### src/rtl/mole_round_ctrl.sv
// Whack-a-mole round sequencer: spawns one lit mole per round, scores
// synchronised switch hits and shows a win/lose pattern. Define LIVES_EN for the miss limit.
module mole_round_ctrl #(
  parameter int TICK_DIV   = 25000000,
  parameter int WIN_SCORE  = 3,
  parameter int HIT_WINDOW = 4,
  parameter int WIN_HOLD   = 2,
  parameter int MAX_MISSES = 3
) (
  input  logic        clk,
  input  logic        rst_n,
  input  logic        start,
  input  logic [15:0] sw,
  input  logic [3:0]  rnd,
  output logic [15:0] led,
  output logic [3:0]  score,
  output logic        busy,
  output logic        win,
  output logic        lose
);

  typedef enum logic [2:0] {
    S_IDLE, S_SPAWN, S_ARMED, S_HIT, S_MISS, S_WIN, S_LOSE
  } state_t;

  localparam int DIV_W  = (TICK_DIV > 1) ? $clog2(TICK_DIV) : 1;
  localparam int HOLD_W = (WIN_HOLD > 1) ? $clog2(WIN_HOLD) : 1;

  if (TICK_DIV < 1 || WIN_HOLD < 1 || WIN_SCORE < 1 || WIN_SCORE > 15 ||
      HIT_WINDOW < 1 || HIT_WINDOW > 15 || MAX_MISSES < 1 || MAX_MISSES > 15) begin : g_param_check
    $error("mole_round_ctrl: parameter out of legal range");
  end

  state_t              state, state_nxt;
  logic [DIV_W-1:0]    div_cnt;
  logic                tick, div_clr;
  logic [15:0]         sw_meta, sw_sync, sw_prev, sw_rise;
  logic [15:0]         tgt_mask;
  logic                tgt_hit, other_hit;
  logic [3:0]          target, target_d;
  logic [3:0]          window, window_d;
  logic [HOLD_W-1:0]   hold, hold_d;
  logic [15:0]         led_d;
  logic [3:0]          score_d;
  logic                win_d;
`ifdef LIVES_EN
  logic [3:0]          miss, miss_d;
  logic                lose_d;
`endif

  // NOTE: async active-low reset; all sequential state uses non-blocking (<=) assignments.
  always_ff @(posedge clk or negedge rst_n) begin
    if (!rst_n)                div_cnt <= '0;
    else if (div_clr || tick)  div_cnt <= '0;
    else                       div_cnt <= div_cnt + 1'b1;
  end

  assign tick = (div_cnt == DIV_W'(TICK_DIV - 1));

  // Two flops for metastability, a third as the previous sample for edge detection.
  always_ff @(posedge clk or negedge rst_n) begin
    if (!rst_n) begin
      sw_meta <= '0;
      sw_sync <= '0;
      sw_prev <= '0;
    end else begin
      sw_meta <= sw;
      sw_sync <= sw_meta;
      sw_prev <= sw_sync;
    end
  end

  assign sw_rise   = sw_sync & ~sw_prev;
  assign tgt_mask  = 16'h0001 << target;
  assign tgt_hit   = |(sw_rise & tgt_mask);
  assign other_hit = |(sw_rise & ~tgt_mask);

  // State and registered outputs; next values come from the two comb processes.
  always_ff @(posedge clk or negedge rst_n) begin
    if (!rst_n) begin
      state  <= S_IDLE;
      target <= '0;
      window <= '0;
      hold   <= '0;
      led    <= '0;
      score  <= '0;
      win    <= 1'b0;
`ifdef LIVES_EN
      miss   <= '0;
      lose   <= 1'b0;
`endif
    end else begin
      state  <= state_nxt;
      target <= target_d;
      window <= window_d;
      hold   <= hold_d;
      led    <= led_d;
      score  <= score_d;
      win    <= win_d;
`ifdef LIVES_EN
      miss   <= miss_d;
      lose   <= lose_d;
`endif
    end
  end

  always_comb begin
    state_nxt = state;
    case (state)
      S_IDLE:  if (start) state_nxt = S_SPAWN;
      S_SPAWN: if (tick)  state_nxt = S_ARMED;
      S_ARMED: begin
        // A switch edge outranks a window expiry in the same clk.
        if (other_hit)                       state_nxt = S_MISS;
        else if (tgt_hit)                    state_nxt = S_HIT;
        else if (tick && window == 4'd1)     state_nxt = S_MISS;
      end
      S_HIT:   state_nxt = (score == 4'(WIN_SCORE)) ? S_WIN : S_SPAWN;
`ifdef LIVES_EN
      S_MISS:  state_nxt = (miss == 4'(MAX_MISSES)) ? S_LOSE : S_SPAWN;
`else
      S_MISS:  state_nxt = S_SPAWN;
`endif
      S_WIN, S_LOSE:
        if (tick && hold == HOLD_W'(WIN_HOLD - 1)) state_nxt = S_IDLE;
      default: state_nxt = S_IDLE;
    endcase
  end

  // NOTE: every signal gets a default before the case so no latch is inferred.
  always_comb begin
    led_d    = led;
    score_d  = score;
    target_d = target;
    window_d = window;
    hold_d   = hold;
    win_d    = 1'b0;
    div_clr  = 1'b0;
`ifdef LIVES_EN
    miss_d   = miss;
    lose_d   = 1'b0;
`endif
    case (state)
      S_IDLE: begin
        led_d = '0;
        if (start) begin
          score_d = '0;
          div_clr = 1'b1;
`ifdef LIVES_EN
          miss_d  = '0;
`endif
        end
      end
      S_SPAWN: if (tick) begin
        target_d = rnd;
        led_d    = 16'h0001 << rnd;
        window_d = 4'(HIT_WINDOW);
      end
      S_ARMED: begin
        if (state_nxt == S_HIT) begin
          led_d   = '0;
          score_d = score + 4'd1;
        end else if (state_nxt == S_MISS) begin
          led_d   = '0;
`ifdef LIVES_EN
          miss_d  = miss + 4'd1;
`endif
        end else if (tick) begin
          window_d = window - 4'd1;
        end
      end
      // The divider restarts on result entry so the pattern lasts exactly WIN_HOLD ticks.
      S_HIT: if (state_nxt == S_WIN) begin
        led_d   = 16'hFFFF;
        win_d   = 1'b1;
        hold_d  = '0;
        div_clr = 1'b1;
      end
`ifdef LIVES_EN
      S_MISS: if (state_nxt == S_LOSE) begin
        led_d   = 16'h00FF;
        lose_d  = 1'b1;
        hold_d  = '0;
        div_clr = 1'b1;
      end
`endif
      S_WIN, S_LOSE: if (tick) begin
        if (state_nxt == S_IDLE) led_d  = '0;
        else                     hold_d = hold + 1'b1;
      end
      default: ;
    endcase
  end

  assign busy = (state != S_IDLE);
`ifndef LIVES_EN
  assign lose = 1'b0;
`endif

endmodule

### config.mk
export PLATFORM = ihp-sg13g2
export DESIGN_NAME = mole_round_ctrl
export DESIGN_NICKNAME = d
export VERILOG_FILES = /design/src/rtl/mole_round_ctrl.sv
export SDC_FILE = /design/constraint.sdc
export NUM_CORES = 1
export LEC_CHECK = 0
export ABC_AREA = 1
export BUFFER_PORTS_ARGS = -buffer_cell sg13g2_buf_2
export CORE_ASPECT_RATIO = 0.5
export CORE_UTILIZATION = 58
export DETAILED_ROUTE_END_ITERATION = 8
export GPL_TIMING_DRIVEN = 0
export PLACE_DENSITY = 0.81
export REMOVE_ABC_BUFFERS = 1
export SLEW_MARGIN = 0
export SYNTH_ARGS = -nofsm -noshare
export SYNTH_HDL_FRONTEND = slang
export SYNTH_SLANG_ARGS = --single-unit
### constraint.sdc
create_clock -name clk -period 2.4 [get_ports clk]
set_clock_uncertainty 0.1 [all_clocks]
set_input_delay 0.12 -clock clk [delete_from_list [all_inputs] [get_ports clk]]
set_output_delay 0.12 -clock clk [all_outputs]
set_load 0.05 [all_outputs]
==> impl_metrics.toml, run 1 <==
[run_status]
outcome = "finished, violations left"
failed_checks = "fanout limit"

[layout]
layoutNonFillerInstCount = 614
n_antenna_cell = 0
drive_gt1_share_pct = 13.7
multiInputGateArea_mm2 = 0.00290
fin_area_mm2 = 0.0102
syn_to_final_growth_pct = 19.6
nets = 633
final_core_util_pct = 71.8
seq_area_mm2 = 0.00519
num-fill-cells = 593

[clock_network]
clk_pin_slew_ps = 30
h-tree-depth = 4
clockBufferDepth = 2
cts_made_buffers = 17
cts-root-buf = "buf_8"
cts_tree = "done"
cts_sinks = 106
post-cts-setup-buffer-count = 0
insertion_delay_ps = 300

[worst_hold_path]
min_from = "start"
holdPathStages = 5
worstHoldEndpoint = "state[0]"
hold_class = "input port to register"

[floorplan]
num_tap_cells = 0
die-area_mm2 = 0.0249
start_util_pct = 60.0
io_pins = 46
die_h_um = 121
coreArea_mm2 = 0.0142
die_x_um = 206
num_rows = 22

[power]
powerDensity_mw_per_mm2 = 388
p_leak_nw = 332
irDropWorstVdd_mv = 2.85
p_clk_share_pct = 37.6
seqPwrFrac_pct = 59.7
combPwrFrac_pct = 2.7
p_total_mw = 3.96
p_int_mw = 3.40
power.switching_mw = 0.551
switching_share_pct = 13.9

[yosys]
synthCells = 501
seq_area_frac_synth_pct = 60.9
ys.warnings.count = 1
ys_ff_latch = 106
synth_area_mm2 = 0.00853
yosys.cell_count.top_type = "dfrbpq_1"
synth_common_cells = "dfrbpq_1, nand2_1, inv_1"
synth_cell_types = 27
ys.flop_type = "dfrbpq_1"
yosys-top-cells-area = "dfrbpq_1, nand2_1, nor3_1"
synth_area_leader_cell = "dfrbpq_1"
synth_top_area_share_pct = 60.9
synth_area_per_cell_um2 = 17.0

[drt]
ant_nets = 0
avgViaCountPerCell = 6.02
routed_wl_um = 13500
drc = 0
drt_iter0_markers = 167
wl_per_cell_um = 22.0
firstDrtPassIters = 4
vias = 3695

[global_route]
antenna_found_initial = 0
grt_pass1_vias = 3707
grt_first_pass_wirelength_um = 22300
globalRouteOverflowTotal = 0
grt_max_degree = 17
grt_usage_pct = 7.68

[worst_setup_path]
cp_data_arrival_time_ps = 2310
r2r_slack_ps = 170
crit_type = "register to register"
timing.rr.start = "target[3]"
rr_worst_depth = 17
timing.rr.end = "led[10]"
max_stage_delay_ps = 180
critPathSlowestCell = "dfrbpq_1"
cp-start-kind = "register"
crit_path_cell_trace = "buf_2 > buf_2 > inv_1 > nand4_1 > and2_1 > nor4_1 > nand2_1 > nor2_2 > nand2_1 > nor3_1 > nor2_2 > buf_1 > nand2_2 > buf_2 > buf_4 > nand2_1 > nand2_1"
crit_top_cell = "nand2_1"
cp.required_ps = 2480
worstPathMaxFanout = 8
worst_setup_path_end_kind = "register"

[placement]
place_area_mm2 = 0.00907
io_buffers = 44
pre_cts_ws_ps = -67.4
hpwl_um = 9870
placedCellCount = 571
globalplace.congestion = 0.436

[sta]
fin_ws_ps = 165
report.final.slew_viol_count = 0
worst_pin_slew_ps = 391
finalSetupViolCount = 0
drv_fanout = 1
fmax_ghz = 0.448
period_share_pct = 93.1
fin_crit_ps = 2230
finalHoldViolCount = 0
relSlewSlack_pct = 84.4

[job]
drv_cap = 0
[layout by cell type (no fill, tap or decap), types with 3 or more instances in the layout]
master         netlist  final
nand4_1             10     10
buf_16               0     16
nand3b_1             5      5
nor4_1              18     18
buf_2                2     47
dlygate4sd3_1        0     20
nor2b_1             19     19
a21oi_1              6      6
nor3_1              42     42
and2_1              10     10
nand3_1             41     41
nor2_1              51     50
xnor2_1              3      3
inv_2                2      3
dfrbpq_1           106    106
inv_1               53     58
nand2_1             76     76
o21ai_1             29     29
nor3_2               6      6
nand2_2              5      5
buf_1                7     34
[critical path: cells and delay by family, from the launching register on]
kind	cells	cell delay, ps
AND/OR/NAND/NOR	11	1070
buffers and inverters	6	760
flip-flops	1	180
[what timing repair did]
action,in CTS,in global routing
gates resized for setup,2,5
endpoints found under the hold margin,20,0
setup endpoints to repair,8,17
gates cloned,0,0
pin swaps,0,1
hold buffers,20,0
[registers in the layout, indices dropped and copies added, names as in the netlist]
| register | count |
|---|---|
| sw_prev | 16 |
| window | 4 |
| score | 4 |
| div_cnt | 25 |
| led | 16 |
| sw_sync | 16 |
| state | 3 |
| hold | 1 |
| sw_meta | 16 |
| win | 1 |
| target | 4 |
[power groups by stage]
stage               logic [mW]  registers (mW)  clock network (mW)
floorplan               0.0317            2.38                   0
global placement        0.0756            2.38                   0
detailed placement      0.0855            2.38                   0
CTS                      0.107            2.36                1.51
global route             0.117            2.36                1.58
finish                   0.107            2.36                1.49
[per-stage QoR]
step                setup TNS (ps)  hold WS [ps]
detailed placement            -464          84.2
floorplan                        0          52.2
global placement             -1290          84.2
global route                  -111          58.4
CTS                              0          49.1
finish                           0          69.1
[worst max path at each step]
stage | startpoint | slack (ps) | endpoint
detailed placement | target[3] | -70 | led[1]
CTS | target[3] | 3 | led[9]
global route | target[3] | -30 | led[9]
finish | target[3] | 170 | led[10]
floorplan | target[3] | 410 | led[0]
global placement | target[3] | -90 | led[0]
[logic make-up (layout without fill, tap and decap cells)]
logic type	after synthesis	in the layout	share of synthesized area [%]
AND/OR/NAND/NOR	289	289	29.7
AO/OA/AOI/OAI	35	35	3.72
XOR/XNOR	3	3	0.511
other	1	1	0.0851
flip-flops	106	106	60.9
buffers and inverters	67	180	5.09
[final cells by class]
class                           instances  area share [%]
Clock inverter                          6           0.320
Multi-Input combinational cell        327            28.4
Tie cell                                1          0.0712
Clock buffer                           17            7.35
Sequential cell                       106            50.9
Inverter                               55            2.99
Timing Repair Buffer                  102            9.95
[per-layer routing]
layer	vias up	GRT usage (%)	share of wire (%)	wire, um
Metal3	76	11.7	41	5600
Metal2	1658	20.1	56	7560
Metal1	1961	-	-	-
Metal4	0	0.0558	2.7	360
Metal5	-	0	0	0
No activity file was read; power rests on OpenSTA's default activity.
==> inputs of run 2 (changes only) <==
CORE_UTILIZATION = 55   (was 58)
PLACE_DENSITY = 0.78   (was 0.81)
==> run 2 against run 1 <==
Compared with the run above: the flow still finishes with violations (fanout limit); sequential power about the same; final area increased by 1.4%; first-iteration DRC count increased by 21%; critical path depth unchanged; count of clock-buffer cells in the layout unchanged; critical endpoint is now led[4]; highest routed layer unchanged.
==> impl_metrics.toml, run 2 (synthesis gave the netlist of run 1 again) <==
[power]
power.switching_mw = 0.564
p_clk_share_pct = 37.8
p_leak_nw = 344
seqPwrFrac_pct = 59.4
switching_share_pct = 14.2
p_total_mw = 3.97
irDropWorstVdd_mv = 8.40
powerDensity_mw_per_mm2 = 384
combPwrFrac_pct = 2.8
p_int_mw = 3.41

[clock_network]
cts_made_buffers = 17
clk_pin_slew_ps = 30
cts_tree = "done"
cts-root-buf = "buf_8"
insertion_delay_ps = 300
cts_sinks = 106
clockBufferDepth = 2
h-tree-depth = 4

[worst_setup_path]
crit_top_cell = "buf_4"
cp_data_arrival_time_ps = 2360
max_stage_delay_ps = 180
cp-start-kind = "register"
crit_path_cell_trace = "inv_1 > nor4_1 > nand4_1 > nor3_2 > nand2_2 > a21oi_1 > inv_1 > nor2_1 > nand3_1 > buf_4 > buf_1 > buf_4 > nand2_2 > buf_2 > buf_4 > nand2_1 > nand2_1"
crit_type = "register to register"
worst_setup_path_end_kind = "register"
worstPathMaxFanout = 8
cp.required_ps = 2480
critPathSlowestCell = "dfrbpq_1"

[job]
drv_cap = 0

[run_status]
outcome = "finished, violations left"
failed_checks = "fanout limit"

[sta]
report.final.slew_viol_count = 0
fin_crit_ps = 2280
fmax_ghz = 0.439
relSlewSlack_pct = 84.6
fin_setup_tns_ps = 0
finalHoldViolCount = 0
finalSetupViolCount = 0
drv_fanout = 1
period_share_pct = 95.0
worst_pin_slew_ps = 386
fin_ws_ps = 121

[layout]
final_common_cell = "dfrbpq_1"
fin_area_mm2 = 0.0103
syn_to_final_growth_pct = 21.3
largest_register = "div_cnt"
nets = 641
drive_gt1_share_pct = 15.4
num-fill-cells = 644
final_cell_mix = "dfrbpq_1, nand2_1, inv_1, nor2_1, buf_2"
largest_reg_flops = 25
final_core_util_pct = 70.8
n_antenna_cell = 0

[drt]
drc = 0
avgViaCountPerCell = 5.99
ant_nets = 0
routed_wl_um = 14000
vias = 3724
wl_per_cell_um = 22.4
firstDrtPassIters = 4
drt_iter0_markers = 202

[placement]
place_area_mm2 = 0.00908
hpwl_um = 10100
globalplace.congestion = 0.447
io_buffers = 44
pre_cts_ws_ps = -322

[global_route]
antenna_found_initial = 0
grt_pass1_vias = 3766
grt_first_pass_wirelength_um = 22800
globalRouteOverflowTotal = 0
grt_usage_pct = 7.40
grt_max_degree = 17

[worst_hold_path]
hold_class = "input port to register"

[floorplan]
coreArea_mm2 = 0.0146
die_x_um = 211
io_pins = 46
die_h_um = 123
num_tap_cells = 0
start_util_pct = 58.4
die-area_mm2 = 0.0260
num_rows = 22
-- run 2: cell count changes in the layout (fill, tap and decap cells not counted), sizes merged --
cell | before | now
buf | 99 | 107
-- run 2: path summary, 6_finish.rpt --
| check | from | end | slack [ps] | cells after the start |
|---|---|---|---|---|
| max reg2reg | div_cnt[12] | led[4] | 120 | 17 |
| max | div_cnt[12] | led[4] | 120 | 17 |
| min in group asynchronous | rst_n | led[3] | 170 | 3 |
| min | start | score[2] | 60 | 3 |
| min reg2reg | sw_meta[15] | sw_sync[15] | 90 | 0 |
| max in group asynchronous | rst_n | led[0] | 1480 | 5 |
-- run 2: stage by stage --
stage,hold WS (ps),std cells
global route,43.9,622
finish,59.0,622
detailed placement,84.2,572
CTS,34.4,615
global placement,84.6,533
floorplan,52.2,489
-- run 2: area by class of cell --
cell class / instances / area [um^2] / area share [%]
clock buffer: 17 / 749 / 7.25
clock inverter: 6 / 32.7 / 0.316
inverter: 55 / 308 / 2.98
multi-input combinational: 327 / 2950 / 28.5
sequential: 106 / 5190 / 50.2
tie: 1 / 7.26 / 0.0702
timing repair buffer: 110 / 1100 / 10.6
-- run 2: timing repair --
item,in CTS,in global routing
resized for setup,8,13
pin swaps,0,5
hold buffers,20,0
hold endpoints to repair,20,0
setup buffers,0,9
setup endpoints to repair,15,15
-- run 2: worst max-delay path, delay by kind of cell (launching register included) --
kind	cells	cell delay, ps
and+or+nand+nor	9	970
DFF	1	180
buffers and inverters	7	730
AOI/OAI and AO/OA	1	180
-- run 2: power groups by stage --
stage / Sequential, mW / Combinational, mW / Clock [mW]
final: 2.36 / 0.109 / 1.50
after floorplan: 2.38 / 0.0317 / 0
after detailed placement: 2.38 / 0.0864 / 0
after global placement: 2.38 / 0.0763 / 0
after global routing: 2.36 / 0.119 / 1.59
after CTS: 2.36 / 0.108 / 1.53
-- run 2: routing by layer --
metal | wire [um] | GRT usage, % | vias to the layer above
Metal1 | - | - | 1978
Metal2 | 7820 | 18.9 | 1694
Metal3 | 5860 | 11.5 | 52
Metal4 | 273 | 0.0852 | 0
Metal5 | 0 | 0 | -
